===== config.mk =====
export PLATFORM = ihp-sg13g2
export DESIGN_NAME = qduc_ctrl
export DESIGN_NICKNAME = d
export VERILOG_FILES = /design/src/rtl/qduc_pkg.sv /design/src/rtl/qduc_ctrl_timer.sv /design/src/rtl/qduc_ctrl.sv
export SDC_FILE = /design/constraint.sdc
export NUM_CORES = 1
export LEC_CHECK = 0
export BUFFER_PORTS_ARGS = -buffer_cell sg13g2_buf_2
export CAP_MARGIN = 0
export CORE_UTILIZATION = 51
export DETAILED_ROUTE_END_ITERATION = 12
export GPL_TIMING_DRIVEN = 0
export MAX_ROUTING_LAYER = Metal4
export PLACE_DENSITY = 0.74
export SETUP_SLACK_MARGIN = 0.1
export SLEW_MARGIN = 20
export SYNTH_ARGS = -nofsm -noshare
export SYNTH_HDL_FRONTEND = slang
export SYNTH_SLANG_ARGS = --single-unit

===== constraint.sdc =====
create_clock -name clk -period 1.4 [get_ports clk]
set_clock_uncertainty 0.05 [all_clocks]
set_input_delay 0.21 -clock clk [delete_from_list [all_inputs] [get_ports clk]]
set_output_delay 0.21 -clock clk [all_outputs]
set_load 0.005 [all_outputs]

===== src/rtl/qduc_pkg.sv =====
// Shared types for the quadrature upconverter configuration sequencer:
// the sequencer state, the configuration record and timer sizing helpers.
package qduc_pkg;

   localparam int FSZ_DEFAULT = 31;

   typedef enum logic [2:0] {
      ST_IDLE,
      ST_MUTE,
      ST_COMMIT,
      ST_FLUSH,
      ST_SETTLE
   } state_t;

   // One record serves as both the shadow copy and the committed copy.
   typedef struct packed {
      logic [FSZ_DEFAULT-1:0] lo_freq;
      logic                   lo_dir;
      logic                   lo_ns_en;
      logic                   iq_swap;
      logic                   tuner_byp;
      logic                   flush;
   } cfg_t;

   function automatic int max3(input int a, input int b, input int c);
      int m;
      m = (a > b) ? a : b;
      return (m > c) ? m : c;
   endfunction

   // Counter width for loads up to n-1; never narrower than one bit.
   function automatic int timer_width(input int n);
      return (n < 2) ? 1 : $clog2(n);
   endfunction

endpackage


===== src/rtl/qduc_ctrl_timer.sv =====
// Loadable down-counter with a zero flag; it stops at zero and holds there
// until the next load.
module qduc_ctrl_timer #(
   parameter int           W       = 8,
   parameter logic [W-1:0] RST_VAL = '0
)(
   input  logic         clk,
   input  logic         reset,
   input  logic         load,
   input  logic [W-1:0] load_val,
   output logic         zero
);

   logic [W-1:0] count;

   // NOTE: sequential state uses non-blocking assignments so every register
   // samples the pre-edge values, independent of statement order.
   always_ff @(posedge clk) begin
      if (reset) begin
         count <= RST_VAL;
      end else if (load) begin
         count <= load_val;
      end else if (count != '0) begin
         count <= count - 1'b1;
      end
   end

   assign zero = (count == '0);

endmodule


===== src/rtl/qduc_ctrl.sv =====
// Glitch-free configuration sequencer for the quadrature upconverter:
// mute, drain, commit on an input strobe, optional DSP reset, settle, unmute.
module qduc_ctrl
   import qduc_pkg::*;
#(
   parameter int FSZ           = FSZ_DEFAULT,
   parameter int MUTE_CYCLES   = 256,
   parameter int RST_CYCLES    = 4,
   parameter int SETTLE_CYCLES = 1024
)(
   input  logic           clk,
   input  logic           reset,
   input  logic           in_strobe,
   input  logic           cfg_valid,
   output logic           cfg_ready,
   input  logic [FSZ-1:0] cfg_lo_freq,
   input  logic           cfg_lo_dir,
   input  logic           cfg_lo_ns_en,
   input  logic           cfg_iq_swap,
   input  logic           cfg_tuner_byp,
   input  logic           cfg_flush,
   output logic [FSZ-1:0] lo_freq,
   output logic           lo_dir,
   output logic           lo_ns_en,
   output logic           iq_swap,
   output logic           tuner_byp,
   output logic           dsp_reset,
   output logic           mute,
   output logic           busy,
   output logic           applied
);

   localparam int TW = timer_width(max3(MUTE_CYCLES, RST_CYCLES, SETTLE_CYCLES));

   localparam logic [TW-1:0] MUTE_LD   = TW'(MUTE_CYCLES - 1);
   localparam logic [TW-1:0] RST_LD    = TW'(RST_CYCLES - 1);
   localparam logic [TW-1:0] SETTLE_LD = TW'(SETTLE_CYCLES - 1);

   state_t        state;
   state_t        state_nxt;
   cfg_t          cfg_in;
   cfg_t          shadow;
   cfg_t          committed;
   logic          take;
   logic          commit;
   logic          done;
   logic          t_load;
   logic [TW-1:0] t_val;
   logic          t_zero;

   // Post-reset the timer starts loaded so the chain drains before first use.
   qduc_ctrl_timer #(
      .W       (TW),
      .RST_VAL (SETTLE_LD)
   ) u_timer (
      .clk      (clk),
      .reset    (reset),
      .load     (t_load),
      .load_val (t_val),
      .zero     (t_zero)
   );

   always_comb begin
      cfg_in           = '0;
      cfg_in.lo_freq   = FSZ_DEFAULT'(cfg_lo_freq);
      cfg_in.lo_dir    = cfg_lo_dir;
      cfg_in.lo_ns_en  = cfg_lo_ns_en;
      cfg_in.iq_swap   = cfg_iq_swap;
      cfg_in.tuner_byp = cfg_tuner_byp;
      cfg_in.flush     = cfg_flush;
   end

   always_ff @(posedge clk) begin
      if (reset) begin
         state <= ST_SETTLE;
      end else begin
         state <= state_nxt;
      end
   end

   // NOTE: every output of this block gets a default first, so no path
   // through the case leaves a signal unassigned and infers a latch.
   always_comb begin
      state_nxt = state;
      take      = 1'b0;
      commit    = 1'b0;
      done      = 1'b0;
      t_load    = 1'b0;
      t_val     = '0;
      unique case (state)
         ST_IDLE: begin
            if (cfg_valid) begin
               take      = 1'b1;
               t_load    = 1'b1;
               t_val     = MUTE_LD;
               state_nxt = ST_MUTE;
            end
         end
         ST_MUTE: begin
            if (t_zero) begin
               state_nxt = ST_COMMIT;
            end
         end
         ST_COMMIT: begin
            // Strobes seen while still muting are deliberately not remembered.
            if (in_strobe) begin
               commit = 1'b1;
               t_load = 1'b1;
               if (shadow.flush) begin
                  t_val     = RST_LD;
                  state_nxt = ST_FLUSH;
               end else begin
                  t_val     = SETTLE_LD;
                  state_nxt = ST_SETTLE;
               end
            end
         end
         ST_FLUSH: begin
            if (t_zero) begin
               t_load    = 1'b1;
               t_val     = SETTLE_LD;
               state_nxt = ST_SETTLE;
            end
         end
         ST_SETTLE: begin
            if (t_zero) begin
               done      = 1'b1;
               state_nxt = ST_IDLE;
            end
         end
         default: begin
            t_load    = 1'b1;
            t_val     = SETTLE_LD;
            state_nxt = ST_SETTLE;
         end
      endcase
   end

   // NOTE: shadow and committed are plain registers, not RAM, so they take
   // the reset and a mid-sequence reset discards any pending configuration.
   always_ff @(posedge clk) begin
      if (reset) begin
         shadow    <= '0;
         committed <= '0;
         applied   <= 1'b0;
      end else begin
         if (take) begin
            shadow <= cfg_in;
         end
         if (commit) begin
            committed <= shadow;
         end
         applied <= done;
      end
   end

   assign cfg_ready = (state == ST_IDLE);
   assign busy      = (state != ST_IDLE);
   assign mute      = (state != ST_IDLE);
   assign dsp_reset = (state == ST_FLUSH);

   assign lo_freq   = FSZ'(committed.lo_freq);
   assign lo_dir    = committed.lo_dir;
   assign lo_ns_en  = committed.lo_ns_en;
   assign iq_swap   = committed.iq_swap;
   assign tuner_byp = committed.tuner_byp;

endmodule


==> results of run 1 <==
-- synthesized netlist by cell type (all sizes together) --
library cell	count
and3	1
nor2b	2
and4	1
inv	8
or2	1
nand4	1
a221oi	3
a21oi	79
tiehi	1
nor2	10
or4	3
buf	25
o21ai	9
xnor2	2
nand2	149
nand2b	8
dfrbpq	85
and2	5
a21o	6
nand3	1
nor3	5
nor4	4
mux2	1
-- power breakdown --
group | total, µW | switching, µW | internal, µW
Clock | 1520 | 635 | 885
Combinational | 187 | 90.6 | 96.1
Sequential | 3260 | 6.18 | 3250
Total | 4960 | 732 | 4230
-- placed cells by master, fill, tap and decap left out, types with 5 or more instances in the layout --
master,instances
buf_2,96
a21o_1,5
buf_8,21
dlygate4sd3_1,36
tiehi,85
buf_1,29
buf_16,15
dfrbpq_1,83
o21ai_1,9
a21oi_1,58
nand2_2,44
nor2_1,7
and2_1,5
inv_1,18
a21oi_2,21
nand2_1,105
nand2b_1,8
-- flip-flops by register name, indices dropped and copies added (netlist names) --
name / flops
u_timer.count: 10
lo_freq: 31
lo_dir: 1
shadow: 36
tuner_byp: 1
applied: 1
lo_ns_en: 1
iq_swap: 1
state: 3
-- routing by layer --
layer / track usage [%] / part of all wire [%] / vias to the layer above
Metal5: - / 0 / -
Metal4: 0 / 6.0 / 0
Metal3: 12.47 / 38 / 110
Metal2: 22.64 / 56 / 1616
Metal1: - / - / 1866
-- worst paths after layout --
check | endpoint | slack [ns]
worst min-delay path | applied | 0.07
worst max-delay path | shadow[12] | 0.04
worst min register to register | shadow[14] | 0.25
worst max register to register | shadow[12] | 0.04
-- what timing repair did --
action / in CTS / in global routing
setup buffers: 6 / 13
hold buffers: 29 / 7
setup endpoints to repair: 69 / 57
resized for setup: 23 / 103
endpoints found under the hold margin: 29 / 7
pin swaps: 2 / 30
cloned: 0 / 0
-- stage by stage --
| stage | total power (µW) | instances |
|---|---|---|
| 6_report | 4962 | 679 |
| 4_1_cts | 4959 | 659 |
| 3_5_place_dp | 3399 | 596 |
| 2_1_floorplan | 3340 | 494 |
| 3_3_place_gp | 3391 | 573 |
| 5_1_grt | 5109 | 679 |
-- worst min-delay path, stage by stage --
cell and delay [ns]:
buf_2 0.08, inv_1 0.05, and3_1 0.08
-- cell families after synthesis --
| logic type | synth area share (%) |
|---|---|
| AOI/OAI and AO/OA | 13.24 |
| xor gates and xnor gates | 0.4154 |
| buffers and inverters | 4.543 |
| DFF | 59.58 |
| muxes | 0.2596 |
| other | 0.1038 |
| and+or+nand+nor | 21.86 |
-- cell type report --
class | instances | area, µm² | share of cell area, %
sequential | 85 | 4168 | 39.57
clock buffer | 17 | 391.9 | 3.721
timing repair buffer | 157 | 2010 | 19.09
tie | 85 | 616.9 | 5.857
buffer | 25 | 471.7 | 4.479
inverter | 8 | 45.36 | 0.4307
multi-input combinational | 291 | 2769 | 26.29
clock inverter | 11 | 59.88 | 0.5685
==> results by group, run 1 <==
Clocking
  – Clk buf depth: 2
  – Num CTS Buffers: 17
  – Worst skew pair latency: 0.33 ns
  – Clk slew on worst S/H paths: 0.04 ns
  – TritonCTS clock tree: done
  – Root Driver: buf_4
  – Clock sinks: 85
  – H-tree Lvls: 4

Setup path
  – Largest stage delay, worst path: 0.19 ns
  – Nature of the critical path startpoint: flop
  – FF-to-FF Start: state[1]
  – Critical setup path kind: reg2reg
  – Reg2reg path depth: 12
  – CP max FO: 8
  – Most used cell along the critical path: buf_16
  – CP startpoint: state[1]
  – Worst path depth: 12
  – Slowest cell on crit path: dfrbpq_1
  – CP top delay family: buffers and inverters
  – CP bufs+invs: 8
  – CP cell instances: buf_8 > buf_16 > nor3_2 > buf_1 > buf_2 > and2_1 > buf_8 > buf_16 > buf_16 > buf_16 > nand2_1 > a21oi_1
  – Crit end category: flop
  – Worst path arrival time: 1.51 ns
  – Worst Path Required: 1.55 ns

Yosys
  – Synth top area share: 59.58%
  – Post-synth top area cell: dfrbpq_1
  – Avg Inst Size Synth: 17.05 µm²
  – Post-synthesis register bit count: 85
  – Count of cell types in the netlist: 32
  – Mapped Cells: 410
  – Post-Syn Area: 0.006989 mm²
  – Yosys warns: 1
  – Area contributors post-synth: dfrbpq_1, nand2_1, a21oi_1
  – Seq/Total Area, Yosys: 59.58%

Die
  – Die width: 152.1 µm
  – Top-level I/O count: 80
  – DIE HEIGHT: 152.1 µm
  – CORE AREA: 0.01323 mm²
  – Placement row count: 30
  – Well Taps: 0
  – Die area: 0.02312 mm²
  – Initial Util: 52.84%

Timing
  – Final WS setup: 0.03919 ns
  – Slew margin rel.: 87.93%
  – Hold Fails Final Rpt: 0
  – Unrepaired setup endpoints after global routing: true
  – Setup TNS: 0 ns
  – Final Max Slew Viols: 0
  – Peak Freq: 0.7349 GHz
  – Hold Slack: 0.06520 ns
  – Pins over their fanout limit: 1
  – Slew of the pin with the lowest slew margin: 0.3026 ns
  – Final worst path period need: 1.361 ns
  – Setup Viol. Count Final: 0
  – Period utilisation layout: 97.20%

Power
  – Pwr dens: 471.1 mW/mm²
  – LEAKAGE: 0.2603 µW
  – Maximum vdd drop: 0.009854 V

Placed design
  – Post-DP HPWL: 10530 µm
  – Dpl ws: -0.3793 ns
  – Port bufs: 79
  – Placer Congestion: 0.6341
  – Placed inst area: 0.008482 mm²

Global routing
  – Largest net degree at the start of global routing: 17
  – Grt ovf: 0
  – Vias in the first global route: 3545
  – Initial antenna violation count: 0
  – GRT Util Overall: 11.78%
  – First-pass GRT wire length: 22510 µm

Route
  – Via Count: 3592
  – Post-route ant nets: 0
  – Metal2 Routed Length: 8817 µm
  – Routed WL per cell: 23.30 µm
  – 1st-iter DRT viols: 242
  – Metal4 wire len: 956 µm
  – Drt first pass iters: 4
  – Drt drc: 0
  – Drt total wl: 15820 µm
  – Metal3 routed WL: 6045 µm
  – Vias/cell: 5.290

Worst hold path
  – Hold_sp: reset
  – Hold Path Depth: 3
  – HP Class: in2reg

Run status
  – Status: finished, violations left
  – Failing checks: max-fanout violations

Layout
  – Diode count: 0
  – Post-route cell area: 0.01053 mm²
  – Nets: 710
  – Final Util: 79.63%
  – Area delta synth->final: 50.70%
  – Fill cell count: 496
  – Layout cell share with drive strength beyond 1: 31.08%

Flow run
  – Max cap viols: 0
No activity file was read; power rests on OpenSTA's default activity.
==> inputs of run 2 (changes only) <==
Clock period 1.4 ns to 1.6 ns, I/O delays scaled along.
==> run 2 against run 1 <==
  * The run still ends with max-fanout violations unresolved
  * Final cell count decreased by 7.1%
  * Critical path depth decreased by 6
  * Via count decreased by 9.7%
  * Die area unchanged
  * Combinational power decreased by 45%
==> results by group, run 2 (synthesized netlist as in run 1, its figures left out) <==
Run status
  – Status: finished, violations left
  – Failing checks: max-fanout violations

Clocking
  – Clk slew on worst S/H paths: 0.04 ns (about the same)
  – Num CTS Buffers: 17 (unchanged)
  – H-tree Lvls: 4 (unchanged)
  – TritonCTS clock tree: done
  – Worst skew pair latency: 0.34 ns (about the same)
  – Root Driver: buf_4
  – Clk buf depth: 2 (unchanged)
  – Clock sinks: 85 (unchanged)

Setup path
  – Largest stage delay, worst path: 0.18 ns (about the same)
  – Worst path arrival time: 1.12 ns (-0.39 ns)
  – CP cell instances: buf_8 > buf_4 > nor3_2 > buf_2 > buf_1 > buf_2
  – Worst Path Required: 1.31 ns (-0.24 ns)
  – CP top delay family: buffers and inverters
  – CP bufs+invs: 5 (-3)
  – Crit end category: output pin
  – Most used cell along the critical path: buf_2
  – CP max FO: 8 (unchanged)
  – Slowest cell on crit path: dfrbpq_1
  – Nature of the critical path startpoint: flop
  – Critical setup path kind: reg2out

Placed design
  – Placed inst area: 0.008482 mm² (unchanged)
  – Post-DP HPWL: 10530 µm (unchanged)
  – Placed insts: 596 (unchanged)
  – Dpl ws: -0.1793 ns (+0.2000 ns)
  – Port bufs: 79 (unchanged)
  – Placer Congestion: 0.6341 (unchanged)

Route
  – Routed WL per cell: 21.17 µm (-9.1%)
  – Via Count: 3244 (-9.7%)
  – Drt total wl: 13360 µm (-16%)
  – Post-route ant nets: 0 (unchanged)
  – Vias/cell: 5.141 (-2.8%)
  – 1st-iter DRT viols: 140 (-42%)
  – Drt drc: 0 (unchanged)
  – Drt first pass iters: 4 (unchanged)

Timing
  – Hold Fails Final Rpt: 0 (unchanged)
  – Final worst path period need: 1.410 ns
  – Pins over their fanout limit: 1 (unchanged)
  – Slew margin rel.: 81.36% (-6.6 points)
  – Period utilisation layout: 88.14%
  – Unrepaired setup endpoints after global routing: false
  – Slew of the pin with the lowest slew margin: 0.4675 ns (+0.1649 ns)
  – Final Max Slew Viols: 0 (unchanged)
  – Peak Freq: 0.7091 GHz
  – Final WS setup: 0.1897 ns (+0.1505 ns)
  – Hold Slack: 0.02501 ns (-0.04020 ns)
  – Setup Viol. Count Final: 0 (unchanged)

Power
  – Pwr dens: 472.5 mW/mm² (+0.29%)
  – Power share of the combinational group: 2.4% (-1.4 points)
  – Pint: 3657 µW (-14%)
  – Switching share of power: 14.59% (-0.16 points)
  – Clock Power Share: 31.1% (+0.5 points)
  – Sw power: 624.6 µW (-15%)
  – Maximum vdd drop: 0.008798 V (-11%)
  – Register share of total power: 66.5% (+0.9 points)
  – LEAKAGE: 0.3059 µW (+18%)

Die
  – Die width: 152.1 µm (unchanged)
  – Well Taps: 0 (unchanged)
  – Die area: 0.02312 mm² (unchanged)
  – DIE HEIGHT: 152.1 µm (unchanged)
  – Initial Util: 52.84% (unchanged)
  – Placement row count: 30 (unchanged)
  – Top-level I/O count: 80 (unchanged)
  – CORE AREA: 0.01323 mm² (unchanged)

Layout
  – Post-route insts no fill: 631 (-7.1%)
  – Max reg flops: 36 (unchanged)
  – Area delta synth->final: 29.65%
  – Nets: 662 (-6.8%)
  – Most frequent cells in the layout: nand2_1, buf_2, dfrbpq_1, tiehi, a21oi_1
  – Commonest non-fill, non-tap cell in the layout: nand2_1
  – Diode count: 0 (unchanged)
  – Final Util: 68.50% (-11 points)
  – Post-route cell area: 0.009061 mm² (-14%)
  – Largest Register: shadow
  – Fill cell count: 652 (+31%)
  – Layout cell share with drive strength beyond 1: 21.24% (-9.8 points)

Flow run
  – Max cap viols: 0 (unchanged)

Global routing
  – Largest net degree at the start of global routing: 17 (unchanged)
  – First-pass GRT wire length: 21610 µm (-4.0%)
  – GRT Util Overall: 11.38% (-0.40 points)
  – Grt ovf: 0 (unchanged)
  – Vias in the first global route: 3431 (-3.2%)
  – Initial antenna violation count: 0 (unchanged)

Worst hold path
  – HP Class: in2reg
## run 2: worst register-to-register path, stage delays in order, from the launching register on
cell and delay, ns:
dfrbpq_1 0.18, buf_8 0.07, buf_4 0.09, nor3_2 0.13
buf_1 0.10, nand2_1 0.05, buf_2 0.09, buf_2 0.13
buf_2 0.12, buf_2 0.13, nand2_1 0.07, a21oi_1 0.07
## run 2: routing by layer
layer | up-vias | GRT usage (%) | wire, µm
Metal1 | 1772 | - | -
Metal2 | 1432 | 21.43 | 7487
Metal3 | 40 | 12.33 | 5684
Metal4 | 0 | 0.07855 | 189
Metal5 | - | - | 0
## run 2: final timing paths
kind / start / end / slack [ns] / depth (start not counted)
max: state[1] / cfg_ready / 0.19 / 6
min: cfg_lo_freq[9] / shadow[14] / 0.03 / 3
max reg2reg: state[1] / shadow[1] / 0.20 / 11
min reg2reg: shadow[35] / lo_freq[30] / 0.24 / 2
## run 2: timing repair
item | in CTS | in global routing
gates cloned | 0 | 0
endpoints found under the hold margin | 0 | 2
gates resized for setup | 6 | 8
pin swaps | 1 | 2
hold buffers | 0 | 2
endpoints found under the setup margin | 32 | 51
setup buffers | 2 | 3
## run 2: stage by stage
stage               total power [µW]  setup TNS, ns
detailed placement              2974         -3.490
floorplan                       2923              0
CTS                             4296              0
global route                    4411              0
finish                          4282              0
global placement                2967              0
## run 2: layout make-up
cell class | instances | area [µm²] | area share, %
Sequential cell | 85 | 4164 | 45.96
Multi-Input combinational cell | 291 | 2504 | 27.63
Timing Repair Buffer | 109 | 1007 | 11.11
Tie cell | 85 | 616.9 | 6.808
Clock buffer | 17 | 391.9 | 4.325
Buffer | 25 | 274.0 | 3.024
Clock inverter | 11 | 59.88 | 0.6608
Inverter | 8 | 43.55 | 0.4806
## run 2: power groups by stage
stage	registers (µW)	clock network [µW]	logic (µW)
global route	2850	1450	116
global placement	2880	0	88.6
detailed placement	2880	0	95.4
CTS	2850	1350	95.9
floorplan	2880	0	45.0
finish	2850	1330	102
==> inputs of run 3 (changes only) <==
Settings changed: CELL_PAD_IN_SITES_DETAIL_PLACEMENT from default to 1, CELL_PAD_IN_SITES_GLOBAL_PLACEMENT from default to 2, CORE_UTILIZATION 51 to 39, PLACE_DENSITY 0.74 to 0.84.
==> run 3 against run 2 <==
  * The run still ends with max-fanout violations unresolved
  * Non-clock buffer count decreased by 2
  * Utilization decreased by 17 points
  * Fmax increased by 1.1%
  * Global-route usage decreased by 1.4 points
  * Clock-buffer cell count unchanged
  * Worst hold slack improved by 0.0042 ns
  * Register-to-register slack improved by 0.04 ns
  * Worst setup slack improved by 0.016 ns
  * Sequential share of layout area increased by 0.092 points
  * Final cell count decreased by 0.32%
  * Via count decreased by 2.6%
  * Critical path type unchanged
  * Critical endpoint is now mute
  * Largest cell class unchanged
==> results by group, run 3 (synthesized netlist as in run 1, its figures left out) <==
Timing
  – Setup TNS: 0 ns (unchanged)
  – Period utilisation layout: 87.16% (-0.99 points)
  – Hold Slack: 0.02921 ns (+0.004210 ns)
  – Pins over their fanout limit: 1 (unchanged)
  – Final WS setup: 0.2055 ns (+0.01579 ns)
  – Slew margin rel.: 81.17% (-0.18 points)
  – Final worst path period need: 1.394 ns (-0.01579 ns)
  – Final Max Slew Viols: 0 (unchanged)
  – Unrepaired setup endpoints after global routing: false
  – Slew of the pin with the lowest slew margin: 0.4721 ns (+0.004603 ns)
  – Hold Fails Final Rpt: 0 (unchanged)
  – Peak Freq: 0.7171 GHz (+1.1%)
  – Setup Viol. Count Final: 0 (unchanged)

Layout
  – Reg area: 0.004164 mm² (unchanged)
  – Layout cell share with drive strength beyond 1: 21.62% (+0.39 points)
  – Area delta synth->final: 29.39%
  – Max reg flops: 36 (unchanged)
  – Multi-input gate area: 0.002504 mm² (unchanged)
  – Nets: 660 (-0.30%)
  – Diode count: 0 (unchanged)
  – Most frequent cells in the layout: nand2_1, buf_2, dfrbpq_1, tiehi, a21oi_1
  – Final Util: 51.22% (-17 points)
  – Fill cell count: 1237 (+90%)
  – Largest Register: shadow
  – Commonest non-fill, non-tap cell in the layout: nand2_1

Route
  – Drt drc: 0 (unchanged)
  – Vias/cell: 5.024 (-2.3%)
  – Post-route ant nets: 0 (unchanged)
  – Via Count: 3160 (-2.6%)
  – Routed WL per cell: 23.36 µm (+10%)
  – Drt first pass iters: 4 (unchanged)
  – 1st-iter DRT viols: 103 (-26%)
  – Drt total wl: 14690 µm (+10%)

Global routing
  – Largest net degree at the start of global routing: 17 (unchanged)
  – Initial antenna violation count: 0 (unchanged)
  – First-pass GRT wire length: 23240 µm (+7.6%)
  – Grt ovf: 0 (unchanged)
  – GRT Util Overall: 10.01% (-1.4 points)
  – Vias in the first global route: 3543 (+3.3%)

Flow run
  – Max cap viols: 0 (unchanged)

Run status
  – Status: finished, violations left
  – Failing checks: max-fanout violations

Clocking
  – Worst skew pair latency: 0.33 ns (about the same)
  – H-tree Lvls: 4 (unchanged)
  – Num CTS Buffers: 17 (unchanged)
  – Root Driver: buf_4
  – Clock sinks: 85 (unchanged)
  – Clk slew on worst S/H paths: 0.03 ns (about the same)
  – Hold Buf Count CTS: 0 (unchanged)
  – TritonCTS clock tree: done
  – Clk buf depth: 2 (unchanged)

Power
  – LEAKAGE: 0.5199 µW (+70%)
  – Maximum vdd drop: 0.007087 V (-19%)
  – Pwr dens: 475.6 mW/mm² (+0.64%)

Setup path
  – Most used cell along the critical path: buf_2
  – CP cell instances: buf_8 > buf_4 > nor3_2 > buf_2 > inv_1 > buf_1 > buf_2
  – Critical setup path kind: reg2out
  – Crit end category: output pin
  – Worst Path Required: 1.31 ns (about the same)
  – Worst path arrival time: 1.10 ns (-0.02 ns)
  – Largest stage delay, worst path: 0.18 ns (about the same)
  – Slowest cell on crit path: dfrbpq_1
  – CP max FO: 8 (unchanged)
  – Nature of the critical path startpoint: flop

Die
  – Die width: 168.9 µm (+11%)
  – Top-level I/O count: 80 (unchanged)
  – Initial Util: 39.59% (-13 points)
  – Placement row count: 35 (+17%)
  – Die area: 0.02852 mm² (+23%)
  – CORE AREA: 0.01765 mm² (+33%)
  – Well Taps: 0 (unchanged)
  – DIE HEIGHT: 168.9 µm (+11%)

Placed design
  – Dpl ws: -0.2365 ns (-0.05719 ns)
  – Port bufs: 79 (unchanged)
  – Post-DP HPWL: 11540 µm (+9.6%)
  – Placer Congestion: 0.6395 (+0.85%)

Worst hold path
  – HP Class: in2reg
run 3: changes by cell type in the layout (fill, tap and decap cells not counted), sizes merged:
cell	before	now
dlygate4sd3	2	0
run 3: per-layer routing:
layer	up-vias	track usage (%)	routed length, µm
Metal1	1775	-	-
Metal3	12	10.96	6051
Metal5	-	-	0
Metal4	0	0	55
Metal2	1373	18.78	8586
run 3: final cells by class:
class / count / area share [%]
inverters: 8 / 0.4815
tie cells: 85 / 6.822
flip-flops and latches: 85 / 46.05
repair buffers: 107 / 10.93
multi-input cells: 291 / 27.69
clock inverters: 11 / 0.6621
clock buffers: 17 / 4.334
plain buffers: 25 / 3.030
run 3: through the flow:
step	cells	power (µW)	cell area [µm²]
CTS	626	4335	8967
global placement	573	2969	8315
floorplan	494	2923	7599
finish	629	4300	9043
global route	629	4433	9043
detailed placement	596	2976	8482
run 3: critical path, delay by kind of cell, from the launching register on:
kind / cells / cell delay [ns]
buf+inv: 6 / 0.48
flops: 1 / 0.18
simple gates: 1 / 0.13
run 3: worst paths after layout:
check                                startpoint          endpoint  slack, ns  depth (start not counted)
worst min register to register       shadow[33]       lo_freq[28]       0.24                          2
worst max register to register         state[1]  u_timer.count[2]       0.24                          7
worst max-delay path                   state[1]              mute       0.21                          7
worst min-delay path            cfg_lo_freq[24]        shadow[29]       0.03                          3
run 3: timing repair:
| item | 4_1_cts | 5_1_grt |
|---|---|---|
| pin swaps | 1 | 2 |
| gates resized for setup | 7 | 11 |
| endpoints found under the setup margin | 33 | 51 |
| setup buffers | 2 | 3 |
run 3: power breakdown:
group / switching [µW] / internal (µW)
Combinational: 64.4 / 36.3
Sequential: 5.35 / 2840
Clock: 577 / 774
